## config.mk

```make
export PLATFORM = ihp-sg13g2
export DESIGN_NAME = conv_pack
export DESIGN_NICKNAME = d
export VERILOG_FILES = /design/src/rtl/bnn_pkg.sv /design/src/rtl/bnn_word_fifo.sv /design/src/rtl/conv_pack.sv
export SDC_FILE = /design/constraint.sdc
export NUM_CORES = 1
export LEC_CHECK = 0
export BUFFER_PORTS_ARGS = -buffer_cell sg13g2_buf_1
export CAP_MARGIN = 20
export CORE_MARGIN = 22
export CORE_UTILIZATION = 35
export DETAILED_ROUTE_END_ITERATION = 12
export HOLD_SLACK_MARGIN = 0.1
export PLACE_DENSITY = 0.54
export RECOVER_POWER = 25
export SLEW_MARGIN = 0
export SYNTH_ARGS = -nofsm -noshare
export SYNTH_HDL_FRONTEND = slang
export SYNTH_SLANG_ARGS = --single-unit
```

## constraint.sdc

```tcl
create_clock -name clk -period 1.5 [get_ports clk]
set_input_delay 0.3 -clock clk [delete_from_list [all_inputs] [get_ports clk]]
set_output_delay 0.3 -clock clk [all_outputs]
set_load 0.02 [all_outputs]
```

## src/rtl/bnn_pkg.sv

```systemverilog
// Shared definitions for the BNN streaming stages: default widths, the packer
// state encoding and a saturating counter helper.
package bnn_pkg;

  localparam int DIN_W  = 32;
  localparam int PACK_W = 32;
  localparam int CNT_W  = 16;

  typedef enum logic [1:0] {
    IDLE  = 2'd0,
    PACK  = 2'd1,
    FLUSH = 2'd2
  } state_t;

  function automatic logic [CNT_W-1:0] sat_inc(input logic [CNT_W-1:0] v);
    return (v == '1) ? v : v + 1'b1;
  endfunction

endpackage

```

## src/rtl/bnn_word_fifo.sv

```systemverilog
// Show-ahead synchronous word FIFO shared by the BNN stages; head word is
// visible on dout whenever not empty, and dout reads zero when empty.
module bnn_word_fifo #(
  parameter int W     = 32,
  parameter int DEPTH = 4
) (
  input  logic         clk,
  input  logic         rstn,
  input  logic         push,
  input  logic [W-1:0] din,
  input  logic         pop,
  output logic [W-1:0] dout,
  output logic         full,
  output logic         empty
);

  localparam int AW = $clog2(DEPTH);

  logic [W-1:0] mem [DEPTH];
  logic [AW:0]  wr_ptr;
  logic [AW:0]  rd_ptr;
  logic         do_pop;
  logic         do_push;

  // Extra pointer bit distinguishes full from empty when the indices match.
  assign empty   = (wr_ptr == rd_ptr);
  assign full    = (wr_ptr[AW] != rd_ptr[AW]) && (wr_ptr[AW-1:0] == rd_ptr[AW-1:0]);
  assign do_pop  = pop && !empty;
  assign do_push = push && (!full || do_pop);
  assign dout    = empty ? '0 : mem[rd_ptr[AW-1:0]];

  always_ff @(posedge clk) begin
    if (!rstn) begin
      wr_ptr <= '0;
      rd_ptr <= '0;
    end else begin
      if (do_push) wr_ptr <= wr_ptr + 1'b1;
      if (do_pop)  rd_ptr <= rd_ptr + 1'b1;
    end
  end

  always_ff @(posedge clk) begin
    if (do_push) mem[wr_ptr[AW-1:0]] <= din;
  end

endmodule

```

## src/rtl/conv_pack.sv

```systemverilog
// Binarizes conv results against a threshold, packs them LSB-first into words
// and buffers them for a valid/ready consumer. CONV_PACK_POPCNT_EN adds 'ones'.
module conv_pack
  import bnn_pkg::*;
#(
  parameter int DIN_W      = bnn_pkg::DIN_W,
  parameter int PACK_W     = bnn_pkg::PACK_W,
  parameter int FIFO_DEPTH = 4
) (
  input  logic                    clk,
  input  logic                    rstn,
  input  logic                    start,
  input  logic signed [DIN_W-1:0] din,
  input  logic                    ivalid,
  input  logic                    idone,
  input  logic signed [DIN_W-1:0] threshold,
  output logic [PACK_W-1:0]       dout,
  output logic                    ovalid,
  input  logic                    oready,
  output logic                    frame_done,
  output logic [CNT_W-1:0]        words,
  output logic                    overflow
`ifdef CONV_PACK_POPCNT_EN
  ,
  output logic [CNT_W-1:0]        ones
`endif
);

  localparam int IDX_W = $clog2(PACK_W);
  localparam logic [IDX_W-1:0] IDX_LAST = IDX_W'(PACK_W - 1);

  state_t            state;
  state_t            state_nxt;
  logic [PACK_W-1:0] shift;
  logic [PACK_W-1:0] merged;
  logic [PACK_W-1:0] pend_word;
  logic [IDX_W-1:0]  idx;
  logic              pend_push;
  logic              bin_bit;
  logic              take;
  logic              wrap;
  logic              flush_push;
  logic              fifo_full;
  logic              fifo_empty;
  logic              pop;
  logic              accept;
  logic              drop;

  assign bin_bit = (din >= threshold);
  assign take    = (state == PACK) && ivalid && !start;
  assign wrap    = take && (idx == IDX_LAST);

  // A flush pushes whatever the frame left behind, counting this cycle's bit,
  // unless that bit already completed a full word.
  assign flush_push = (state == PACK) && idone && !start && !wrap && (take || (idx != '0));

  assign ovalid = !fifo_empty;
  assign pop    = ovalid && oready;
  assign accept = pend_push && (!fifo_full || pop);
  assign drop   = pend_push && fifo_full && !pop;

  always_comb begin
    merged = shift;
    if (take) merged[idx] = bin_bit;
  end

  always_ff @(posedge clk) begin
    if (!rstn) state <= IDLE;
    else       state <= state_nxt;
  end

  always_comb begin
    state_nxt = state;
    case (state)
      IDLE:    if (start) state_nxt = PACK;
      PACK:    if (start) state_nxt = PACK;
               else if (idone) state_nxt = FLUSH;
      FLUSH:   state_nxt = start ? PACK : IDLE;
      default: state_nxt = IDLE;
    endcase
  end

  // Completed or flushed words wait one cycle in pend_word, so frame_done
  // lines up with the push of the last word.
  always_ff @(posedge clk) begin
    if (!rstn) begin
      shift      <= '0;
      idx        <= '0;
      pend_push  <= 1'b0;
      pend_word  <= '0;
      frame_done <= 1'b0;
      words      <= '0;
      overflow   <= 1'b0;
    end else begin
      pend_push  <= wrap || flush_push;
      frame_done <= (state == PACK) && idone && !start;
      if (wrap || flush_push) pend_word <= merged;

      if (start || wrap || ((state == PACK) && idone)) begin
        shift <= '0;
        idx   <= '0;
      end else if (take) begin
        shift <= merged;
        idx   <= idx + 1'b1;
      end

      if (start)       words <= '0;
      else if (accept) words <= sat_inc(words);

      if (start)     overflow <= 1'b0;
      else if (drop) overflow <= 1'b1;
    end
  end

`ifdef CONV_PACK_POPCNT_EN
  always_ff @(posedge clk) begin
    if (!rstn)                ones <= '0;
    else if (start)           ones <= '0;
    else if (take && bin_bit) ones <= sat_inc(ones);
  end
`endif

  bnn_word_fifo #(
    .W     (PACK_W),
    .DEPTH (FIFO_DEPTH)
  ) u_fifo (
    .clk   (clk),
    .rstn  (rstn),
    .push  (pend_push),
    .din   (pend_word),
    .pop   (pop),
    .dout  (dout),
    .full  (fifo_full),
    .empty (fifo_empty)
  );

endmodule

```

# After elaboration in Yosys (flattened, before gate mapping)
# Memories as Yosys holds them, arrays and structs flattened. A register that Yosys moved wholly into a read port is not among the register bits.
# Index checks and enable logic that the tools add are counted.
[totals]
ff_bits = 96
ramBits = 128
input_bits = 70
out_inout_bits = 51
elab_cells = 75
memories = 1
[classes]
n_addsub = 4
order_cmp = 3
n_eq_ne = 9
mux = 14
bitwise_logic = 2
reduce_logical = 32
[memory_table]
columns = ["name", "words", "width", "rd", "rd_clocked_by_memory_dff", "wr", "line_no", "text"]
rows = [
  ["u_fifo.mem", 4, 32, 1, 1, 1, "bnn_word_fifo.sv:19", "logic [W-1:0] mem [DEPTH];"],
]
[ops]
columns = ["operator", "n"]
rows = [
  ["$mux W32", 2],
  ["$bwmux W32", 1],
  ["$ge A32 B32 Y1", 1],
  ["$add A16 B1 Y16 const B", 1],
  ["$eq A16 B16 Y1 const B", 1],
  ["$logic_and A1 B1 Y1", 15],
  ["$mux W2", 5],
  ["$add A3 B1 Y3 const B", 2],
  ["$logic_or A1 B1 Y1", 6],
  ["$lt A5 B6 Y1 const B", 1],
  ["$pmux W2 S3", 1],
  ["$add A5 B1 Y5 const B", 1],
  ["$demux W1 S5", 1],
  ["$eq A5 B5 Y1 const B", 1],
  ["$ge A5 B1 Y1 const B", 1],
  ["$logic_not A1 Y1", 5],
  ["$reduce_bool A5 Y1", 1],
  ["$mux W1", 4],
  ["$reduce_and A2 Y1", 2],
  ["$reduce_or A2 Y1", 2],
  ["$eq A3 B3 Y1", 1],
  ["$ne A3 B3 Y1 const B", 1],
  ["$eq A2 B1 Y1 const B", 1],
  ["$eq A2 B2 Y1", 1],
  ["5 further kinds", 6],
]

# Longest topological paths before layout
# Gate-level depths: netlist of run 1.
[depth]
ltp_word = 8
mapped_depth = 10
ltp_nobuf = 7

# By module
# From an unflattened synthesis of run 1, not the netlist that was laid out.
[unflattened]
hier_cells = 1041
area_unflattened_um2 = 20756.3
[modules_own_cells]
columns = ["module", "instances", "cells_per_inst", "area_each_um2", "seq_area_each_um2"]
rows = [
  ["bnn_word_fifo", 1, 395, 11379.9, 6662.5],
  ["conv_pack", 1, 646, 9376.4, 4409.0],
]

# Least setup slack after synthesis of run 1
# OpenSTA, ideal clock, no wires.
[synth_timing]
path_kind = "input-to-reg"
startpoint = "input din[30]"
endpoint = "register shift[10]"
setup_time_ps = 122
arrival_time_ps = 1308
t_required_ps = 1378
slack_ps = 70
stages = 10
n_path_buf = 3
cell_sequence = "xor2_1 > nor4_2 > nand4_1 > nor4_2 > o21ai_1 > buf_4 > and3_2 > buf_4 > buf_8 > a21oi_2"
[synth_between]
elab_chain_len = 3
[synth_lines]
columns = ["item", "line_no", "text"]
rows = [
  ["start, declared", "conv_pack.sv:13", "input logic signed [DIN_W-1:0] din,"],
  ["$ge A32 B32 Y1", "conv_pack.sv:49", "assign bin_bit = (din >= threshold);"],
  ["$bwmux W32", "conv_pack.sv:64", "if (take) merged[idx] = bin_bit;"],
  ["$mux W32", "conv_pack.sv:64", ""],
  ["end signal, assigned", "conv_pack.sv:103", "shift <= merged;"],
  ["end, declared", "conv_pack.sv:34", "logic [PACK_W-1:0] shift;"],
]
# No other way between the ends.
# A chain may end at the register's enable or synchronous reset.

# Final worst setup path of run 1
[layout_timing]
startpoint = "register u_fifo.wr_ptr[1]"
endpoint = "output dout[16]"
[layout_between]
elab_chain_len = 2
[layout_lines]
columns = ["item", "line_no", "text"]
rows = [
  ["start, declared", "bnn_word_fifo.sv:20", "logic [AW:0] wr_ptr;"],
  ["start signal, assigned", "bnn_word_fifo.sv:37", "if (do_push) wr_ptr <= wr_ptr + 1'b1;"],
  ["$eq A3 B3 Y1", "bnn_word_fifo.sv:26", "assign empty = (wr_ptr == rd_ptr);"],
  ["$mux W32", "bnn_word_fifo.sv:30", "assign dout = empty ? '0 : mem[rd_ptr[AW-1:0]];"],
  ["end, declared", "conv_pack.sv:17", "output logic [PACK_W-1:0] dout,"],
]
# No other way between the ends.

==> results of run 1 <==
==> state kept, by name (all words and copies together), names as in the netlist, named ones only <==
name,cells
state,2
pend_word,32
pend_push,1
u_fifo.wr_ptr,3
overflow,1
frame_done,1
shift,32
u_fifo.mem,128
words,16
idx,5
u_fifo.rd_ptr,3
==> cell usage after synthesis, types with 29 or more instances <==
library cell and number:
a21oi_1 45, a21oi_2 30, and2_1 69, and3_1 33
buf_1 30, buf_2 30, dfrbpq_1 226, inv_1 29
mux2_1 128, mux4_1 32, nand4_1 42, nor2_1 133
o21ai_1 41
==> final cells by class <==
cell class | instances | area [um2]
fill | 3447 | 32000
sequential | 226 | 11100
multi-input combinational | 713 | 9010
timing repair buffer | 342 | 3740
clock buffer | 42 | 1710
tie | 226 | 1640
inverter | 29 | 158
==> cell usage in the layout (no fill, tap or decap), types with 36 or more instances in the layout <==
cell type and count:
dfrbpq_1 222, a21oi_1 44, o21ai_1 41, buf_16 36, buf_2 46, tiehi 226
nand4_1 42, buf_8 64, buf_1 216, and2_1 65, mux2_1 128, nor2_1 132
==> critical path: stages, from the launching register on <==
cell	delay (ns)
dfrbpq_2	0.18
xor2_1	0.11
buf_1	0.09
nor2_2	0.07
nand2_2	0.08
buf_8	0.11
buf_16	0.08
buf_16	0.07
and2_1	0.07
buf_2	0.10
==> worst paths after layout <==
kind / slack (ns) / startpoint / end
setup reg to reg: 0.02 / u_fifo.wr_ptr[1] / u_fifo.wr_ptr[2]
setup / recovery: -0.04 / u_fifo.wr_ptr[1] / dout[16]
hold reg to reg: 0.28 / shift[31] / shift[31]
hold / removal: 0.27 / rstn / pend_push
==> per-stage QoR <==
stage | utilization | hold WS (ns) | setup slack (ns)
floorplan | - | 0.255 | 0.0700
finish | 0.461 | 0.273 | -0.0443
CTS | 0.457 | 0.270 | -0.0970
detailed placement | 0.421 | 0.271 | -0.237
global placement | 0.421 | 0.272 | -0.221
global route | 0.461 | 0.270 | -0.153
==> power groups by stage <==
stage / logic [W] / registers, W / clock network, W
finish: 0.000609 / 0.00826 / 0.00546
global route: 0.000679 / 0.00827 / 0.00576
CTS: 0.000588 / 0.00826 / 0.00554
detailed placement: 0.000564 / 0.00833 / 0
global placement: 0.000558 / 0.00833 / 0
floorplan: 0.000373 / 0.00832 / 0
==> kinds of logic (layout without fill, tap and decap cells) <==
| family | after synthesis | count (layout) | share of synthesized area |
|---|---|---|---|
| mux | 160 | 160 | 0.168 |
| other cells | 1 | 226 | 0.000344 |
| xor+xnor | 30 | 30 | 0.0206 |
| flops | 226 | 226 | 0.525 |
| simple gates | 389 | 389 | 0.169 |
| buf+inv | 106 | 413 | 0.0488 |
| compound gates | 134 | 134 | 0.0690 |
==> what timing repair did <==
action                                  in CTS  in global routing
endpoints found under the setup margin      55                 81
hold buffers                                 0                  0
setup buffers                                6                  6
pin swaps                                    6                 21
gates resized for setup                     66                 29
cloned                                       0                  0
==> layer usage <==
| metal | share of wire | vias to the layer above |
|---|---|---|
| Metal5 | 0 | - |
| Metal4 | 0.0024 | 0 |
| Metal3 | 0.47 | 28 |
| Metal2 | 0.53 | 3563 |
| Metal1 | - | 4713 |
==> flow_summary.yaml, run 1 <==
yosys:
  avgSynthCellArea_um2: 20.2
  synthCells: 1046
  syn_area_mm2: 0.0211
  yosysTopAreaCell: "dfrbpq_1"
  synth-seq-cells: 226
  synth_ff_type: "dfrbpq_1"
  synthTopCellsByArea: "dfrbpq_1, mux2_1, mux4_1, nor2_1, and2_1"
  synth_top_area_frac: 0.525
  yosysSeqAreaShare: 0.525
  synth_cell_types: 36
  synth_warnings: 1
sta:
  drv_fanout: 0
  finalHoldViolCount: 0
  grt_setup_unrepaired: "true"
  postLayoutSetupSlackWorst_ns: -0.0443
  period_share: 1.03
  setup_tns_ns: -0.531
  slew_violations: 0
  setup_viol: 18
  relSlewSlack: 0.904
  period_needed_ns: 1.54
  fmax_mhz: 648
  tightest_slew_ns: 0.241
  finalClockSkew_ns: 0.00719
die:
  die_x_um: 290
  start_util: 0.356
  io_pins: 121
  die_area_mm2: 0.0838
  die_h_um: 290
  coreArea_mm2: 0.0593
  nWellTaps: 0
  num_rows: 64
global_routing:
  metal2_usage: 0.144
  grt_use_metal3: 0.104
  overflow: 0
  grt_usage: 0.0610
  antenna_found_initial: 0
  grt_first_pass_wirelength_um: 61000
  grt_start_max_net_pins: 9
  use_metal4: 0
  grt_pass1_vias: 9228
  busiest_layer: "Metal2"
critical_path:
  cp.arrival_ns: 1.24
  required_ns: 1.20
  startpoint_type: "flop"
  worstPathMaxFanout: 8
  worst-r2r-cell-count: 11
  critical_path_class: "reg2out"
  worstSetupEndpointType: "primary output"
clock_network:
  cts_root_buffer: "buf_8"
  clkSlewWorstSetupHoldPaths_ns: 0.03
  clock-sinks: 226
  cts.htree.levels: 3
  clkLatencyLatePin_ns: 0.29
  cts_buffer_depth: 3
  numCtsBuffers: 38
  cts_tree: "done"
routing:
  wl_metal4_um: 91
  metal3_length_um: 18100
  drt-total-wl_um: 38700
  final_antenna_net_count: 0
  via_count: 8304
  dr.pass1.iters: 4
  avgViaCountPerCell: 5.26
  routedWlPerCell_um: 24.5
  drc: 0
  wl_metal2_um: 20500
  drtIter0Drc: 233
placed_design:
  io_buffers: 120
  post-dp-hpwl_um: 29600
  dp_cells: 1526
  placed_area_mm2: 0.0250
  gp_congestion: 0.565
worst_hold_path:
  min_path_cells: 2
  hold_class: "in2reg"
power:
  powerDensity_mw_per_mm2: 524
  seq_power_share: 0.577
  p_int_w: 0.0122
  ir_worst_vdd_mv: 8.82
  power_frac_clock: 0.381
  p_leak_nw: 2170
  switching_share: 0.151
  combPwrFrac: 0.042
  power_switching_w: 0.00217
  p_total_w: 0.0143
final_layout:
  fin_nets: 1646
  finish.instance_area_mm2: 0.0273
  n_antenna_cell: 0
  syn_to_final_growth_pct: 29.6
  drive_gt1_frac: 0.141
  fin_cells: 1578
flow_run:
  maxCapViolCount: 0
outcome:
  status: "finished, violations left"
  violations: "setup timing"
Note: power is estimated with default switching activity, not from simulation.
==> inputs of run 2 (changes only) <==
--- a/config.mk
+++ b/config.mk
@@ -13,7 +13,7 @@
 export HOLD_SLACK_MARGIN = 0.1
 export PLACE_DENSITY = 0.54
 export RECOVER_POWER = 25
-export SLEW_MARGIN = 0
 export SYNTH_ARGS = -nofsm -noshare
 export SYNTH_HDL_FRONTEND = slang
+export SYNTH_HIERARCHICAL = 1
 export SYNTH_SLANG_ARGS = --single-unit
==> constraint.sdc (replaced) <==
create_clock -name clk -period 1.5 [get_ports clk]
set_input_delay 0.3 -clock clk [delete_from_list [all_inputs] [get_ports clk]]
set_output_delay 0.3 -clock clk [all_outputs]
set_load 0.01 [all_outputs]
==> run 2 against run 1 <==
Against the previous run:
- the flow still finishes with violations (setup timing)
- total power fell by 1.7%
- utilization increased by 0.81 points
- critical path depth increased by 4
- critical path type is now reg2reg
==> flow_summary.yaml, run 2 <==
routing:
  routedWlPerCell_um: 25.0
  metal3_length_um: 18400
  wl_metal2_um: 21600
  avgViaCountPerCell: 5.31
  drc: 0
  final_antenna_net_count: 0
  drt-total-wl_um: 40300
  highest_layer: "Metal4"
  drtIter0Drc: 284
  wl_metal4_um: 357
  via_count: 8564
  dr.pass1.iters: 4
clock_network:
  clkLatencyLatePin_ns: 0.30
  numCtsBuffers: 38
  cts_buffer_depth: 3
  clock-sinks: 226
  clkSlewWorstSetupHoldPaths_ns: 0.03
  cts.htree.levels: 3
  cts_tree: "done"
  ctsHoldBuffers: 0
  cts_root_buffer: "buf_8"
die:
  num_rows: 64
  io_pins: 121
  die_x_um: 288
  die_h_um: 288
  nWellTaps: 0
  coreArea_mm2: 0.0589
  die_area_mm2: 0.0827
  start_util: 0.353
power:
  powerDensity_mw_per_mm2: 511
  p_leak_nw: 2130
  ir_worst_vdd_mv: 36.6
yosys:
  synthTopCellsByArea: "dfrbpq_1, mux2_1, mux4_1, o21ai_1, nand2_1"
  yosysTopAreaCell: "dfrbpq_1"
  synth_ff_type: "dfrbpq_1"
  synth_top_area_frac: 0.533
  syn_area_mm2: 0.0208
  avgSynthCellArea_um2: 19.9
  synth_warnings: 4
  netlist_top_cells_count: "dfrbpq_1, mux2_1, o21ai_1"
  synth-seq-cells: 226
  synthCells: 1041
  yosysSeqAreaShare: 0.533
  synth_cell_types: 35
  yosysMostFrequentCell: "dfrbpq_1"
critical_path:
  crit_family: "buffers and inverters"
  slowest_delay_ns: 0.21
  startpoint_type: "flop"
  worstPathMaxFanout: 5
  crit_slowest_cell: "and4_2"
  required_ns: 1.68
  cp_cell_sequence: "xor2_1 -> nand3b_1 -> buf_2 -> inv_4 -> nor2b_2 -> buf_2 -> inv_2 -> nand4_1 -> buf_2 -> and4_2 -> buf_8 -> buf_4 -> mux2_1"
  worstSetupEndpointType: "flop"
  cpMostUsedCell: "buf_2"
  cp.arrival_ns: 1.74
  cp.buffers_inverters: 7
  critical_path_class: "reg2reg"
final_layout:
  num-fill-cells: 3414
  layout_common_cells: "buf_1, tiehi, dfrbpq_1"
  fin_nets: 1681
  n_antenna_cell: 0
  largest_register_ffs: 128
  mostFrequentLayoutCell: "buf_1"
  syn_to_final_growth_pct: 33.0
  drive_gt1_frac: 0.122
outcome:
  violations: "setup timing"
  status: "finished, violations left"
sta:
  slew_violations: 0
  postLayoutSetupSlackWorst_ns: -0.0621
  fmax_mhz: 640
  worst_hold_slack_ns: 0.232
  tightest_slew_ns: 0.229
  setup_tns_ns: -3.17
  setup_viol: 100
  finalClockSkew_ns: 0.0119
  period_share: 1.04
  drv_fanout: 0
  relSlewSlack: 0.909
  grt_setup_unrepaired: "true"
  finalHoldViolCount: 0
  period_needed_ns: 1.56
placed_design:
  gp_congestion: 0.553
  post-dp-hpwl_um: 30100
  io_buffers: 120
global_routing:
  grt_first_pass_wirelength_um: 61800
  antenna_found_initial: 0
  overflow: 0
  grt_start_max_net_pins: 9
  grt_pass1_vias: 9185
  grt_usage: 0.0645
worst_hold_path:
  hold_class: "in2reg"
flow_run:
  maxCapViolCount: 0
run 2: final timing paths:
kind	from	end	slack, ns	depth (start not counted)
setup / recovery	u_fifo/wr_ptr[2]	u_fifo/mem[2][28]	-0.06	13
hold / removal	idone	state[0]	0.23	3
setup reg to reg	u_fifo/wr_ptr[2]	u_fifo/mem[2][28]	-0.06	13
hold reg to reg	shift[31]	shift[31]	0.27	1
run 2: power breakdown:
part	internal, W	total [W]	switching [W]
Combinational	0.000182	0.000430	0.000247
Sequential	0.00817	0.00817	0.00000258
Clock	0.00363	0.00549	0.00186
Total	0.0120	0.0141	0.00211
run 2: worst reg2reg max path, delay by kind of cell (launching register included):
family / cells / stage delay, ns
muxes: 1 / 0.16
xor gates and xnor gates: 1 / 0.12
buffers and inverters: 7 / 0.57
DFF: 1 / 0.19
and+or+nand+nor: 4 / 0.41
run 2: routing by layer:
layer / global-route usage / vias to the layer above
Metal5: 0 / -
Metal4: 0 / 0
Metal3: 0.108 / 86
Metal2: 0.155 / 3717
Metal1: - / 4761
run 2: layout make-up:
type,instances,area [um2],area share
sequential,226,11100,0.402
multi-input combinational,710,8750,0.317
timing repair buffer,371,4190,0.152
clock buffer,42,1710,0.0619
tie,226,1640,0.0594
inverter,38,214,0.00776
clock inverter,1,5.44,0.000197
run 2: repair_timing:
item	4_1_cts	5_1_grt
pin swaps	9	18
setup buffers	31	25
setup endpoints to repair	135	231
resized for setup	58	63
run 2: kinds of logic (layout without fill, tap and decap cells):
family,after synthesis,in the layout,share of synthesized area
other,2,226,0.000699
buffers and inverters,103,452,0.0483
flip-flops,226,226,0.533
AO/OA/AOI/OAI,178,178,0.0818
AND/OR/NAND/NOR,333,333,0.137
XOR/XNOR,33,33,0.0231
multiplexers,166,166,0.176
run 2: per-stage QoR:
step / instances / utilization / total power (W) / cell area, um2 / setup WS [ns]
3_5_place_dp: 1517 / 0.418 / 0.00863 / 24600 / -0.341
3_3_place_gp: 1517 / 0.418 / 0.00862 / 24600 / -0.323
2_1_floorplan: 1265 / - / 0.00845 / 22500 / -0.106
4_1_cts: 1591 / 0.457 / 0.0141 / 26900 / -0.0565
6_report: 1614 / 0.469 / 0.0141 / 27600 / -0.0621
5_1_grt: 1614 / 0.469 / 0.0145 / 27600 / -0.179
==> inputs of run 3 (changes only) <==
--- a/config.mk
+++ b/config.mk
@@ -9,10 +9,13 @@
 export CAP_MARGIN = 20
 export CORE_MARGIN = 22
 export CORE_UTILIZATION = 35
+export CTS_CLUSTER_SIZE = 5
 export DETAILED_ROUTE_END_ITERATION = 12
 export HOLD_SLACK_MARGIN = 0.1
+export MAX_ROUTING_LAYER = Metal4
 export PLACE_DENSITY = 0.54
 export RECOVER_POWER = 25
+export SETUP_SLACK_MARGIN = 0.05
 export SYNTH_ARGS = -nofsm -noshare
 export SYNTH_HDL_FRONTEND = slang
 export SYNTH_HIERARCHICAL = 1
==> run 3 against run 2 <==
Against the previous run:
- the flow still finishes with violations (setup timing)
- combinational power shrank 4%
- clock skew shrank 0.0017 ns
- sequential power is essentially flat
- maximum frequency grew 0.24%
- sequential share of layout area shrank 1.3 points
- highest routed layer unchanged
==> flow_summary.yaml, run 3 (synthesized netlist as in run 2, its figures left out) <==
outcome:
  status: "finished, violations left"
  violations: "setup timing"
final_layout:
  layout_common_cells: "buf_1, tiehi, dfrbpq_1"
  n_antenna_cell: 0
  drive_gt1_frac: 0.138
  mostFrequentLayoutCell: "buf_1"
  largest_register_ffs: 128
  final_util: 0.485
  syn_to_final_growth_pct: 37.4
  fin_nets: 1697
clock_network:
  clkSlewWorstSetupHoldPaths_ns: 0.02
  ctsHoldBuffers: 0
  cts_tree: "done"
  cts_buffer_depth: 3
  cts.htree.levels: 3
  clock-sinks: 226
  clkLatencyLatePin_ns: 0.31
  numCtsBuffers: 55
  cts_root_buffer: "buf_8"
critical_path:
  cp.buffers_inverters: 7
  r2r_end: "u_fifo/mem[0][17]"
  worstPathMaxFanout: 8
  required_ns: 1.69
  critical_path_class: "reg2reg"
  endpoint: "u_fifo/mem[0][17]"
  worstSetupEndpointType: "flop"
  cp.depth: 13
  crit_slowest_cell: "dfrbpq_2"
  slowest_delay_ns: 0.18
  r2r-start: "u_fifo/wr_ptr[2]"
  cp_cell_sequence: "xor2_1 -> nand3b_1 -> buf_2 -> inv_4 -> nor2b_2 -> inv_2 -> nand4_1 -> buf_1 -> nand4_1 -> buf_2 -> buf_16 -> buf_16 -> mux2_1"
  crit_start: "u_fifo/wr_ptr[2]"
  r2r_slack_ns: -0.06
  startpoint_type: "flop"
  worst-r2r-cell-count: 13
  cp.arrival_ns: 1.75
  crit_family: "buffers and inverters"
routing:
  avgViaCountPerCell: 5.27
  drtIter0Drc: 248
  final_antenna_net_count: 0
  highest_layer: "Metal4"
  via_count: 8615
  routedWlPerCell_um: 24.1
  wl_metal2_um: 19800
  dr.pass1.iters: 4
  drc: 0
  wl_metal4_um: 556
  metal3_length_um: 19000
  drt-total-wl_um: 39400
die:
  start_util: 0.353
  coreArea_mm2: 0.0589
  die_h_um: 288
  num_rows: 64
  nWellTaps: 0
  die_x_um: 288
  io_pins: 121
  die_area_mm2: 0.0827
sta:
  postLayoutSetupSlackWorst_ns: -0.0584
  period_share: 1.04
  finalHoldViolCount: 0
  slew_violations: 0
  tightest_slew_ns: 0.265
  period_needed_ns: 1.56
  worst_hold_slack_ns: 0.252
  finalClockSkew_ns: 0.0102
  setup_viol: 64
  fmax_mhz: 642
  grt_setup_unrepaired: "true"
  drv_fanout: 0
  relSlewSlack: 0.894
global_routing:
  grt_usage: 0.0881
  grt_start_max_net_pins: 9
  overflow: 0
  antenna_found_initial: 0
  grt_first_pass_wirelength_um: 61800
  grt_pass1_vias: 9515
power:
  ir_worst_vdd_mv: 24.5
  p_leak_nw: 2090
  powerDensity_mw_per_mm2: 556
placed_design:
  gp_congestion: 0.692
  io_buffers: 120
  pre_cts_ws_ns: -0.256
  post-dp-hpwl_um: 29400
flow_run:
  maxCapViolCount: 0
worst_hold_path:
  hold_class: "in2reg"
## run 3: cell count changes in the layout (fill, tap and decap cells not counted), sizes merged
cell  delta
buf     +20
## run 3: area by class of cell
type,instances,area (um2)
timing repair buffer,370,4370
tie,226,1640
inverter,38,216
sequential,226,11100
clock inverter,1,5.44
fill,3384,30300
multi-input combinational,710,8760
clock buffer,63,2450
## run 3: tightest hold or removal path, cell delays in order
cell and delay, ns:
buf_1 0.08, nand2b_1 0.08, a221oi_1 0.06
## run 3: through the flow
| step | setup TNS (ns) | total power [W] | std cells | area [um2] |
|---|---|---|---|---|
| 2_1_floorplan | -0.329 | 0.00846 | 1265 | 22700 |
| 3_3_place_gp | -11.00 | 0.00862 | 1522 | 24600 |
| 3_5_place_dp | -12.27 | 0.00862 | 1522 | 24600 |
| 4_1_cts | -3.51 | 0.0160 | 1630 | 28200 |
| 5_1_grt | -25.25 | 0.0163 | 1634 | 28500 |
| 6_report | -1.93 | 0.0159 | 1634 | 28500 |
## run 3: how the worst min path moves through the flow
stage	startpoint	end	slack, ns	depth (start not counted)
after global placement	shift[31]	shift[31]	0.27	1
after CTS	idone	state[0]	0.23	3
after detailed placement	shift[31]	shift[31]	0.27	1
after floorplan	shift[31]	shift[31]	0.25	1
final	idone	state[0]	0.25	3
after global routing	idone	state[0]	0.24	3
## run 3: repair_timing
item | 4_1_cts | 5_1_grt
pin swaps | 18 | 19
setup buffers | 46 | 19
setup endpoints to repair | 172 | 242
gates resized for setup | 108 | 35
## run 3: routing by layer
metal,up-vias,GRT usage
Metal1,4803,-
Metal2,3761,0.145
Metal3,51,0.113
Metal4,0,0
Metal5,-,-
## run 3: where the power goes
group          internal [W]  switching (W)  total [W]
sequential          0.00818     0.00000284    0.00818
clock               0.00514        0.00213    0.00727
combinational      0.000175       0.000237   0.000413
